### src/rtl/control_unit.sv
// K&S processor control unit: instruction-sequencing FSM, retired-instruction
// counter and sticky halt. Optional single-step mode under KS_SINGLE_STEP_EN.

package k_and_s_pkg;

    typedef enum logic [3:0] {
        I_NOP    = 4'd0,
        I_LOAD   = 4'd1,
        I_STORE  = 4'd2,
        I_MOVE   = 4'd3,
        I_ADD    = 4'd4,
        I_SUB    = 4'd5,
        I_AND    = 4'd6,
        I_OR     = 4'd7,
        I_BRANCH = 4'd8,
        I_BZERO  = 4'd9,
        I_BNZERO = 4'd10,
        I_BNEG   = 4'd11,
        I_BNNEG  = 4'd12,
        I_BOV    = 4'd13,
        I_BNOV   = 4'd14,
        I_HALT   = 4'd15
    } decoded_instruction_type;

    localparam logic [1:0] OP_ADD = 2'b00;
    localparam logic [1:0] OP_AND = 2'b01;
    localparam logic [1:0] OP_OR  = 2'b10;
    localparam logic [1:0] OP_SUB = 2'b11;

endpackage

module control_unit
    import k_and_s_pkg::*;
(
    input  logic                    clk,
    input  logic                    rst_n,
    input  decoded_instruction_type decoded_instruction,
    input  logic                    zero_op,
    input  logic                    neg_op,
    input  logic                    unsigned_overflow,
    input  logic                    signed_overflow,
`ifdef KS_SINGLE_STEP_EN
    input  logic                    step_req,
`endif
    output logic                    branch,
    output logic                    pc_enable,
    output logic                    ir_enable,
    output logic                    addr_sel,
    output logic                    c_sel,
    output logic [1:0]              operation,
    output logic                    write_reg_enable,
    output logic                    flags_reg_enable,
    output logic                    ram_write_enable,
    output logic                    halt,
    output logic [15:0]             instr_count
);

    typedef enum logic [2:0] {
        S_FETCH     = 3'd0,
        S_LOAD_IR   = 3'd1,
        S_DECODE    = 3'd2,
        S_EXECUTE   = 3'd3,
        S_HALT      = 3'd4
`ifdef KS_SINGLE_STEP_EN
        ,
        S_STEP_WAIT = 3'd5
`endif
    } state_t;

`ifdef KS_SINGLE_STEP_EN
    localparam state_t IDLE_STATE = S_STEP_WAIT;
`else
    localparam state_t IDLE_STATE = S_FETCH;
`endif

    state_t      state;
    state_t      next_state;
    logic        halt_q;
    logic [15:0] count_q;
    logic        take_branch;
    logic        is_mem_op;

    // No branch condition looks at signed overflow; kept on the port for symmetry.
    logic unused_signed_overflow;
    assign unused_signed_overflow = signed_overflow;

    assign is_mem_op = (decoded_instruction == I_LOAD) || (decoded_instruction == I_STORE);

    always_comb begin
        take_branch = 1'b0;
        case (decoded_instruction)
            I_BRANCH: take_branch = 1'b1;
            I_BZERO:  take_branch = zero_op;
            I_BNZERO: take_branch = ~zero_op;
            I_BNEG:   take_branch = neg_op;
            I_BNNEG:  take_branch = ~neg_op;
            I_BOV:    take_branch = unsigned_overflow;
            I_BNOV:   take_branch = ~unsigned_overflow;
            default:  take_branch = 1'b0;
        endcase
    end

    always_ff @(posedge clk or negedge rst_n) begin
        if (!rst_n) begin
            state   <= IDLE_STATE;
            halt_q  <= 1'b0;
            count_q <= 16'd0;
        end else begin
            state <= next_state;
            if (state == S_DECODE && decoded_instruction == I_HALT) begin
                halt_q  <= 1'b1;
                count_q <= count_q + 16'd1;
            end else if (state == S_EXECUTE) begin
                count_q <= count_q + 16'd1;
            end
        end
    end

    always_comb begin
        next_state       = state;
        branch           = 1'b0;
        pc_enable        = 1'b0;
        ir_enable        = 1'b0;
        addr_sel         = 1'b0;
        c_sel            = 1'b0;
        operation        = OP_ADD;
        write_reg_enable = 1'b0;
        flags_reg_enable = 1'b0;
        ram_write_enable = 1'b0;

        case (state)
            S_FETCH: begin
                next_state = S_LOAD_IR;
            end

            S_LOAD_IR: begin
                ir_enable  = 1'b1;
                pc_enable  = 1'b1;
                next_state = S_DECODE;
            end

            S_DECODE: begin
                // Present the operand address a cycle early so the RAM read lands in EXECUTE.
                addr_sel   = is_mem_op;
                next_state = (decoded_instruction == I_HALT) ? S_HALT : S_EXECUTE;
            end

            S_EXECUTE: begin
                next_state = IDLE_STATE;
                case (decoded_instruction)
                    I_ADD, I_SUB, I_AND, I_OR: begin
                        write_reg_enable = 1'b1;
                        flags_reg_enable = 1'b1;
                        case (decoded_instruction)
                            I_SUB:   operation = OP_SUB;
                            I_AND:   operation = OP_AND;
                            I_OR:    operation = OP_OR;
                            default: operation = OP_ADD;
                        endcase
                    end
                    I_MOVE: begin
                        operation        = OP_OR;
                        write_reg_enable = 1'b1;
                    end
                    I_LOAD: begin
                        addr_sel         = 1'b1;
                        c_sel            = 1'b1;
                        write_reg_enable = 1'b1;
                    end
                    I_STORE: begin
                        addr_sel         = 1'b1;
                        ram_write_enable = 1'b1;
                    end
                    I_BRANCH, I_BZERO, I_BNZERO, I_BNEG, I_BNNEG, I_BOV, I_BNOV: begin
                        branch    = take_branch;
                        pc_enable = take_branch;
                    end
                    default: ;
                endcase
            end

            S_HALT: begin
                next_state = S_HALT;
            end

`ifdef KS_SINGLE_STEP_EN
            S_STEP_WAIT: begin
                next_state = step_req ? S_FETCH : S_STEP_WAIT;
            end
`endif

            default: next_state = IDLE_STATE;
        endcase
    end

    assign halt        = halt_q;
    assign instr_count = count_q;

endmodule

### config.mk
export PLATFORM = ihp-sg13g2
export DESIGN_NAME = control_unit
export DESIGN_NICKNAME = d
export VERILOG_FILES = /design/src/rtl/control_unit.sv
export SDC_FILE = /design/constraint.sdc
export NUM_CORES = 1
export LEC_CHECK = 0
export ABC_AREA = 1
export BUFFER_PORTS_ARGS = -buffer_cell sg13g2_buf_2
export CORE_AREA = 20 20 83 86
export DETAILED_ROUTE_END_ITERATION = 10
export DIE_AREA = 0 0 103 106
export GPL_ROUTABILITY_DRIVEN = 0
export PLACE_DENSITY = 0.78
export SETUP_SLACK_MARGIN = 0.2
export SYNTH_ARGS = -nofsm -noshare
export SYNTH_HDL_FRONTEND = slang
export SYNTH_SLANG_ARGS = --single-unit
### constraint.sdc
create_clock -name clk -period 1.4 [get_ports clk]
set_input_delay 0.28 -clock clk [delete_from_list [all_inputs] [get_ports clk]]
set_output_delay 0.28 -clock clk [all_outputs]
set_load 0.005 [all_outputs]
==> reports/qor.yml, run 1 <==
logic_synthesis:
  yosysWarnings: 1
  synth.cell_area_um2: 1850
  synth_nets: 126
  synth_comb_area_leader: "simple AND/OR/NAND/NOR gates"
  synthSimpleGateAreaFrac_pct: 25.4
  synth_seq_cells: 20
  synth_area_per_cell_um2: 15.9
  synth_mux_area_share_pct: 0
  synth.distinct_cells: 18
  syn_inst: 116
  synth_ff_type: "dfrbpq_1"
  synth_xor_area_share_pct: 8.64
  yosys-top-cells-area: "dfrbpq_1, xnor2_1, inv_1, nand2_1, nand3_1"
  yosysTopAreaCell: "dfrbpq_1"
  synth-compound-area-share_pct: 6.68
  synth_top_area_share_pct: 53.0
  yosysSeqAreaShare_pct: 53.0
die:
  coreArea_um2: 3770
  n_tap_cell: 0
  die-area_um2: 10900
  num_io_pins: 37
  num_rows: 16
  floorplan.initialDensity_pct: 48.9
  die_x_um: 103
  fp.dieH_um: 106
timing:
  setup-violations-final: 0
  max_slew.worst_pin.slew_ns: 0.231
  post-route-period-util_pct: 87.9
  period_minus_slack_ns: 1.23
  fanout_violations: 0
  rsz0062_at_grt: "yes"
  fin_skew_ns: 0.00685
  relSlewSlack_pct: 90.8
  max_freq_ghz: 0.812
  timing.final.max_slew_violations: 0
  finalHoldViolations: 0
  setup_tns_ns: 0
  holdWs_ns: 0.285
global_route:
  grt_start_max_net_pins: 9
  grt-ovfl-total: 0
  grt_pass1_vias: 967
  grt_usage_pct: 5.25
  grt_antenna_before_repair: 0
  grt_pass1_wl_um: 6050
drt:
  drt-initial-drc-count: 53
  wl_per_cell_um: 22.7
  drtAntennaViolNets: 0
  vias: 994
  viasPerCell: 5.52
  routed_wl_um: 4090
  drc_errors: 0
  firstDrtPassIters: 4
clocking:
  htreeDepth: 2
  cts_tree: "done"
  clk_pin_slew_ns: 0.06
  clockRootBuffer: "buf_2"
  cts.sinks: 20
  numCtsBuffers: 5
  clockBufferDepth: 2
  insertion_delay_ns: 0.19
cells_and_area:
  final_cell_mix: "buf_2, inv_1, dfrbpq_1, buf_1, nand2_1"
  diodes: 0
  nets: 192
  drive_gt1_share_pct: 40.0
  stdcell_count: 180
  fin_area_um2: 2490
  area_growth_pct: 34.8
  final_common_cell: "buf_2"
hold_path:
  hold_path.class: "reg -> reg"
pwr:
  peakVddDrop_v: 0.00615
  p_leak_nw: 95.0
  powerDensity_nw_per_um2: 682
job:
  maxCapViolCount: 0
setup_path:
  cp.arrival_ns: 0.95
  critPathKind: "reg -> out"
  cp-end-kind: "output port"
  cp-start-kind: "register"
  required_ns: 1.12
  path_max_fanout: 3
outcome:
  outcome: "completed"
placed_design:
  place_hpwl_um: 2990
  placed_area_um2: 2230
  place_inst: 160
  numPortBuffers: 35
## state kept, by name (all words and copies together) (netlist names)
register / cells
instr_count: 16
state: 3
halt: 1
## path summary, 6_finish.rpt
kind | from | endpoint | slack, ns | depth (start not counted)
hold / removal | instr_count[15] | instr_count[15] | 0.29 | 1
setup / recovery | state[2] | pc_enable | 0.17 | 7
setup reg to reg | state[2] | instr_count[14] | 0.19 | 9
max in group asynchronous | rst_n | instr_count[14] | 0.80 | 2
min in group asynchronous | rst_n | instr_count[8] | 0.30 | 1
hold reg to reg | instr_count[15] | instr_count[15] | 0.29 | 1
## worst max-delay path: stages (launching register included)
cell	delay, ns
dfrbpq_2	0.21
inv_4	0.03
nand3_1	0.09
buf_2	0.10
buf_2	0.09
a21oi_2	0.07
nand2b_1	0.09
buf_2	0.08
## where the power goes
group / internal (W) / switching (W) / total, W
registers: 0.000950 / 0.0000792 / 0.00103
clock network: 0.0000711 / 0.000116 / 0.000187
logic: 0.000250 / 0.000233 / 0.000482
total: 0.00127 / 0.000428 / 0.00170
## area by class of cell
| class | instances | area, um2 |
|---|---|---|
| sequential | 20 | 987 |
| clock buffer | 5 | 45.4 |
| fill | 187 | 1280 |
| timing repair buffer | 59 | 528 |
| multi-input combinational | 76 | 813 |
| inverter | 20 | 116 |
## logic make-up after synthesis
kind of cell / after synthesis
buffers and inverters: 20
flip-flops: 20
XOR/XNOR: 11
AND/OR/NAND/NOR: 52
AO/OA/AOI/OAI: 13
## what timing repair did
action,4_1_cts,5_1_grt
pin swaps,2,5
hold endpoints to repair,0,0
resized for setup,10,8
hold buffers,0,0
cloned,0,0
setup buffers,5,10
endpoints found under the setup margin,6,16
## stage by stage
step | utilization (%) | power (W) | setup WS, ns
final | 66.0 | 0.00170 | 0.169
after global routing | 66.0 | 0.00178 | 0.0872
after CTS | 62.5 | 0.00162 | 0.188
after detailed placement | 59.1 | 0.00140 | 0.0842
after global placement | 59.1 | 0.00139 | 0.142
after floorplan | - | 0.00120 | 0.271
## routing by layer
| layer | GRT usage [%] | vias up | routed length, um |
|---|---|---|---|
| Metal5 | 0 | - | 0 |
| Metal1 | - | 516 | - |
| Metal4 | 0 | 0 | 100 |
| Metal2 | 15.0 | 461 | 2530 |
| Metal3 | 7.18 | 17 | 1460 |
## synthesized netlist by cell type, types with 3 or more instances
| cell type | count |
|---|---|
| nand2b_1 | 4 |
| a21oi_1 | 5 |
| nor2_1 | 11 |
| dfrbpq_1 | 20 |
| nor3_2 | 4 |
| xnor2_1 | 9 |
| nand3_1 | 9 |
| nand2_1 | 13 |
| o21ai_1 | 7 |
| inv_1 | 19 |
| nor4_1 | 3 |
Note: power is estimated with default switching activity, not from simulation.
==> run 2, diff against run 1 <==
--- a/config.mk
+++ b/config.mk
@@ -6,7 +6,7 @@
 export NUM_CORES = 1
 export LEC_CHECK = 0
 export ABC_AREA = 1
-export BUFFER_PORTS_ARGS = -buffer_cell sg13g2_buf_2
+export BUFFER_PORTS_ARGS = -buffer_cell sg13g2_buf_4
 export CORE_AREA = 20 20 83 86
 export DETAILED_ROUTE_END_ITERATION = 10
 export DIE_AREA = 0 0 103 106
==> run 2 against run 1 <==
  * Clock power about the same
  * Sequential share of layout area decreased by 4.5 points
  * Cell area up 13%
  * Non-clock buffer count increased by 2
  * Largest power group unchanged
==> reports/qor.yml, run 2 (synthesis gave the netlist of run 1 again) <==
outcome:
  outcome: "completed"
pwr:
  p_int_w: 0.00137  # +7.9%
  seqPwrFrac_pct: 56.8  # -3.8 points
  peakVddDrop_v: 0.0124  # +100%
  comb_power_share_pct: 32.8  # +4.4 points
  power_w: 0.00181  # +6.5%
  switchingPower_w: 0.000437  # +2.2%
  clockPowerShare_pct: 10.4  # -0.6 points
  netSwitchingFraction_pct: 24.2  # -1.0 points
  p_leak_nw: 88.8  # -6.6%
  powerDensity_nw_per_um2: 645  # -5.5%
setup_path:
  rrSetupSlack_ns: 0.17  # -0.02 ns
  required_ns: 1.47  # +0.35 ns
  cp.arrival_ns: 1.32  # +0.37 ns
  path_max_fanout: 4  # +1
  timing.rr.end: "instr_count[4]"
  worst_r2r_startpoint: "state[2]"
  crit_start: "decoded_instruction[3]"
  rr_worst_depth: 10  # +1
  critPathKind: "in -> reg"
  cp-start-kind: "input pin"
  crit_end: "instr_count[4]"
  cp-end-kind: "register"
die:
  floorplan.initialDensity_pct: 48.9  # unchanged
  coreArea_um2: 3770  # unchanged
  n_tap_cell: 0  # unchanged
  num_io_pins: 37  # unchanged
  die_x_um: 103  # unchanged
  num_rows: 16  # unchanged
  die-area_um2: 10900  # unchanged
  fp.dieH_um: 106  # unchanged
global_route:
  grt_antenna_before_repair: 0  # unchanged
  grt_pass1_wl_um: 6530  # +8.0%
  grt_pass1_vias: 1020  # +5.5%
  grt_start_max_net_pins: 9  # unchanged
  grt_usage_pct: 5.61  # +0.36 points
  grt-ovfl-total: 0  # unchanged
drt:
  drc_errors: 0  # unchanged
  vias: 992  # -0.20%
  viasPerCell: 5.45  # -1.3%
  routed_wl_um: 4270  # +4.5%
  firstDrtPassIters: 4  # unchanged
  drt-initial-drc-count: 46  # -13%
  wl_per_cell_um: 23.5  # +3.3%
  drtAntennaViolNets: 0  # unchanged
clocking:
  numCtsBuffers: 5  # unchanged
  insertion_delay_ns: 0.19  # about the same
  clockRootBuffer: "buf_2"
  cts_tree: "done"
  clk_pin_slew_ns: 0.06  # about the same
  clockBufferDepth: 2  # unchanged
  cts.sinks: 20  # unchanged
  cts-hold-fix-buffers: 0  # unchanged
  htreeDepth: 2  # unchanged
cells_and_area:
  nets: 194  # +1.0%
  largest_register_ffs: 16  # unchanged
  final_common_cell: "buf_4"
  final_cell_mix: "buf_4, inv_1, dfrbpq_1, buf_1"
  stdcell_count: 182  # +1.1%
  drive_gt1_share_pct: 41.2  # +1.2 points
  diodes: 0  # unchanged
  area_growth_pct: 52.0
placed_design:
  place_hpwl_um: 3210  # +7.4%
  dp_slack_ns: 0.105  # +0.0207 ns
  numPortBuffers: 35  # unchanged
  place_inst: 159  # -0.63%
timing:
  max_freq_ghz: 0.799  # -1.6%
  relSlewSlack_pct: 91.1  # +0.30 points
  post-route-period-util_pct: 89.4  # +1.4 points
  fanout_violations: 0  # unchanged
  max_slew.worst_pin.slew_ns: 0.223  # -0.00763 ns
  setup_tns_ns: 0  # unchanged
  final.setup.worst_slack_ns: 0.149  # -0.0201 ns
  fin_skew_ns: 0.00471  # -0.00214 ns
  timing.final.max_slew_violations: 0  # unchanged
  finalHoldViolations: 0  # unchanged
  rsz0062_at_grt: "yes"
  period_minus_slack_ns: 1.25  # +0.0201 ns
  setup-violations-final: 0  # unchanged
hold_path:
  hold_path.class: "in -> async"
job:
  maxCapViolCount: 0  # unchanged
==> run 2: what timing repair did <==
action | 4_1_cts | 5_1_grt
endpoints found under the setup margin | 8 | 16
pin swaps | 5 | 11
cloned | 0 | 0
gates resized for setup | 11 | 24
setup buffers | 9 | 9
==> run 2: worst min-delay path by stage <==
stage / to / slack, ns / cells past startpoint
floorplan: instr_count[15] / 0.26 / 1
detailed placement: instr_count[15] / 0.27 / 1
global placement: instr_count[15] / 0.27 / 1
finish: instr_count[8] / 0.28 / 1
global route: instr_count[9] / 0.25 / 1
CTS: instr_count[9] / 0.28 / 1
==> run 2: per-stage QoR <==
| stage | area (um2) | util, % | hold WS [ns] |
|---|---|---|---|
| after global placement | 2410 | 63.9 | 0.271 |
| after CTS | 2580 | 68.3 | 0.276 |
| after floorplan | 1850 | - | 0.264 |
| after detailed placement | 2410 | 63.9 | 0.271 |
| after global routing | 2810 | 74.4 | 0.254 |
| final | 2810 | 74.4 | 0.284 |
==> run 2: critical path, cell delays in order <==
cell and delay (ns):
buf_16 0.05, nand2_2 0.05, buf_2 0.07, buf_2 0.07, buf_1 0.07, nor2_2 0.06, nand2_2 0.06, nand2_2 0.06
buf_1 0.10, buf_8 0.08, nand3_1 0.07, nand2b_2 0.14, nor2_2 0.06, xnor2_1 0.09
==> run 2: power groups by stage <==
stage / logic [W] / clock network (W) / registers (W)
2_1_floorplan: 0.000187 / 0 / 0.00102
5_1_grt: 0.000655 / 0.000218 / 0.00104
3_5_place_dp: 0.000454 / 0 / 0.00103
3_3_place_gp: 0.000439 / 0 / 0.00103
4_1_cts: 0.000488 / 0.000192 / 0.00102
6_report: 0.000593 / 0.000188 / 0.00103
==> run 2: cell type report <==
| type | instances | area [um2] |
|---|---|---|
| Clock buffer | 5 | 45.4 |
| Fill cell | 149 | 967 |
| Inverter | 20 | 116 |
| Multi-Input combinational cell | 76 | 836 |
| Sequential cell | 20 | 985 |
| Timing Repair Buffer | 61 | 824 |
==> run 2: routing by layer <==
metal | routed length, um | GRT usage [%] | vias up
Metal5 | 0 | 0 | -
Metal4 | 165 | 0 | 0
Metal2 | 2560 | 16.4 | 437
Metal1 | - | - | 530
Metal3 | 1550 | 7.44 | 25
==> run 3, diff against run 2 <==
--- a/config.mk
+++ b/config.mk
@@ -11,6 +11,8 @@
 export DETAILED_ROUTE_END_ITERATION = 10
 export DIE_AREA = 0 0 103 106
 export GPL_ROUTABILITY_DRIVEN = 0
+export HOLD_SLACK_MARGIN = 0.08
+export MAX_ROUTING_LAYER = Metal4
 export PLACE_DENSITY = 0.78
 export SETUP_SLACK_MARGIN = 0.2
 export SYNTH_ARGS = -nofsm -noshare
==> run 3 against run 2 <==
  * Fmax decreased by 0.69%
  * Routed wire length increased by 1.0%
  * Register-to-register slack about the same
  * Core utilization unchanged
  * First-iteration DRC count decreased by 8.7%
  * Cell area unchanged
  * Count of clock-buffer cells in the layout unchanged
  * Sequential power about the same
  * Clock power about the same
  * Sequential share of layout area unchanged
  * Non-clock buffer count unchanged
  * Critical endpoint unchanged
  * Largest power group unchanged
  * Highest routed layer unchanged
==> reports/qor.yml, run 3 (synthesis gave the netlist of run 1 again) <==
outcome:
  outcome: "completed"
setup_path:
  crit_path_cell_trace: "buf_16 -> nand2_2 -> buf_2 -> buf_2 -> buf_1 -> nor2_2 -> nand2_2 -> nand2_2 -> buf_1 -> buf_8 -> nand3_1 -> nand2b_2 -> nor2_2 -> xnor2_1"
  critPathTopFamily: "simple AND/OR/NAND/NOR gates"
  crit_start: "decoded_instruction[3]"
  cp-start-kind: "input pin"
  cp.arrival_ns: 1.32  # about the same
  rrSetupSlack_ns: 0.17  # about the same
  required_ns: 1.46  # about the same
  crit_top_cell: "nand2_2"
  critPathKind: "in -> reg"
  path_max_fanout: 4  # unchanged
  critPathMaxStageDelay_ns: 0.14  # about the same
  worst_r2r_startpoint: "state[2]"
  critical_path_buf_inv_count: 6  # unchanged
  critical_path.slowest_cell: "nand2b_2"
  cp-end-kind: "register"
pwr:
  clockPowerShare_pct: 10.3  # about the same
  seqPwrFrac_pct: 56.8  # about the same
  power_w: 0.00181  # -0.11%
  peakVddDrop_v: 0.0124  # +0.32%
  p_int_w: 0.00137  # about the same
  switchingPower_w: 0.000435  # -0.49%
  comb_power_share_pct: 32.9  # about the same
  powerDensity_nw_per_um2: 644  # -0.11%
  p_leak_nw: 88.8  # unchanged
  netSwitchingFraction_pct: 24.1  # -0.091 points
hold_path:
  hold_path.class: "in -> async"
die:
  n_tap_cell: 0  # unchanged
  die-area_um2: 10900  # unchanged
  fp.dieH_um: 106  # unchanged
  num_io_pins: 37  # unchanged
  floorplan.initialDensity_pct: 48.9  # unchanged
  coreArea_um2: 3770  # unchanged
  die_x_um: 103  # unchanged
  num_rows: 16  # unchanged
timing:
  timing.final.max_slew_violations: 0  # unchanged
  max_slew.worst_pin.slew_ns: 0.224  # +0.000675 ns
  fin_skew_ns: 0.00578  # +0.00107 ns
  setup_tns_ns: 0  # unchanged
  max_freq_ghz: 0.794  # -0.69%
  fanout_violations: 0  # unchanged
  setup-violations-final: 0  # unchanged
  post-route-period-util_pct: 90.0  # +0.62 points
  rsz0062_at_grt: "yes"
  relSlewSlack_pct: 91.1  # about the same
  finalHoldViolations: 0  # unchanged
  period_minus_slack_ns: 1.26  # +0.00871 ns
drt:
  routed_wl_um: 4310  # +1.0%
  wl_per_cell_um: 23.7  # +1.0%
  drc_errors: 0  # unchanged
  drt-initial-drc-count: 42  # -8.7%
  vias: 977  # -1.5%
  firstDrtPassIters: 4  # unchanged
  wl_metal3_um: 1540  # -0.71%
  wl_metal2_um: 2680  # +5.0%
  drtAntennaViolNets: 0  # unchanged
  viasPerCell: 5.37  # -1.5%
  wl_metal4_um: 92  # -44%
clocking:
  htreeDepth: 2  # unchanged
  clockRootBuffer: "buf_2"
  insertion_delay_ns: 0.19  # about the same
  clockBufferDepth: 2  # unchanged
  cts-hold-fix-buffers: 0  # unchanged
  numCtsBuffers: 5  # unchanged
  cts_tree: "done"
  cts.sinks: 20  # unchanged
  clk_pin_slew_ns: 0.06  # about the same
cells_and_area:
  final_cell_mix: "buf_4, inv_1, dfrbpq_1, buf_1"
  drive_gt1_share_pct: 41.2  # unchanged
  largest_register_ffs: 16  # unchanged
  fillers: 149  # unchanged
  final_common_cell: "buf_4"
  diodes: 0  # unchanged
  nets: 194  # unchanged
  area_growth_pct: 52.0  # unchanged
placed_design:
  place_hpwl_um: 3210  # unchanged
  numPortBuffers: 35  # unchanged
global_route:
  grt-ovfl-total: 0  # unchanged
  grt_start_max_net_pins: 9  # unchanged
  grt_usage_pct: 7.88  # +2.3 points
  grt_antenna_before_repair: 0  # unchanged
  grt_pass1_wl_um: 6540  # +0.21%
  grt_pass1_vias: 1026  # +0.59%
job:
  maxCapViolCount: 0  # unchanged
## run 3: cell counts in the layout (fill, tap and decap cells not counted)
No cell type changed its count.
## run 3: layer usage
layer	vias up	part of all wire (%)	track usage, %
Metal1	528	-	-
Metal2	429	62	16.4
Metal3	20	36	7.41
Metal4	0	2.1	0
Metal5	-	0	-
## run 3: final timing paths
path	cells after the start	to
worst max register to register	10	instr_count[4]
worst max-delay path	14	instr_count[4]
worst min register to register	1	instr_count[15]
max in group asynchronous	2	instr_count[15]
worst min-delay path	1	instr_count[8]
min in group clk	1	instr_count[15]
## run 3: metrics by stage
step,utilization [%],hold slack [ns],setup slack [ns],cells,cell area (um2)
floorplan,-,0.264,0.271,116,1850
global placement,63.9,0.271,0.154,159,2410
detailed placement,63.9,0.271,0.105,159,2410
CTS,68.3,0.276,0.202,173,2580
global route,74.4,0.254,0.0461,182,2810
finish,74.4,0.283,0.140,182,2810
## run 3: repair_timing
action / in CTS / in global routing
resized for setup: 11 / 24
pin swaps: 5 / 11
setup endpoints to repair: 8 / 16
setup buffers: 9 / 9
## run 3: worst register-to-register path, stage delays in order (launching register included)
cell      delay, ns
dfrbpq_2       0.20
buf_2          0.09
nor3_2         0.13
nand2_2        0.09
nand2_2        0.06
buf_1          0.10
buf_8          0.08
nand3_1        0.07
nand2b_2       0.14
nor2_2         0.06
xnor2_1        0.09
## run 3: power by group through the flow
stage	clock, W	combinational, W	sequential, W
2_1_floorplan	0	0.000187	0.00102
4_1_cts	0.000192	0.000488	0.00102
3_3_place_gp	0	0.000439	0.00103
3_5_place_dp	0	0.000454	0.00103
5_1_grt	0.000218	0.000655	0.00104
6_report	0.000186	0.000594	0.00103
## run 3: layout make-up
cell class / instances / area (um2) / share of cell area (%)
timing repair buffer: 61 / 824 / 29.3
clock buffer: 5 / 45.4 / 1.62
sequential: 20 / 985 / 35.1
inverter: 20 / 116 / 4.14
multi-input combinational: 76 / 836 / 29.8
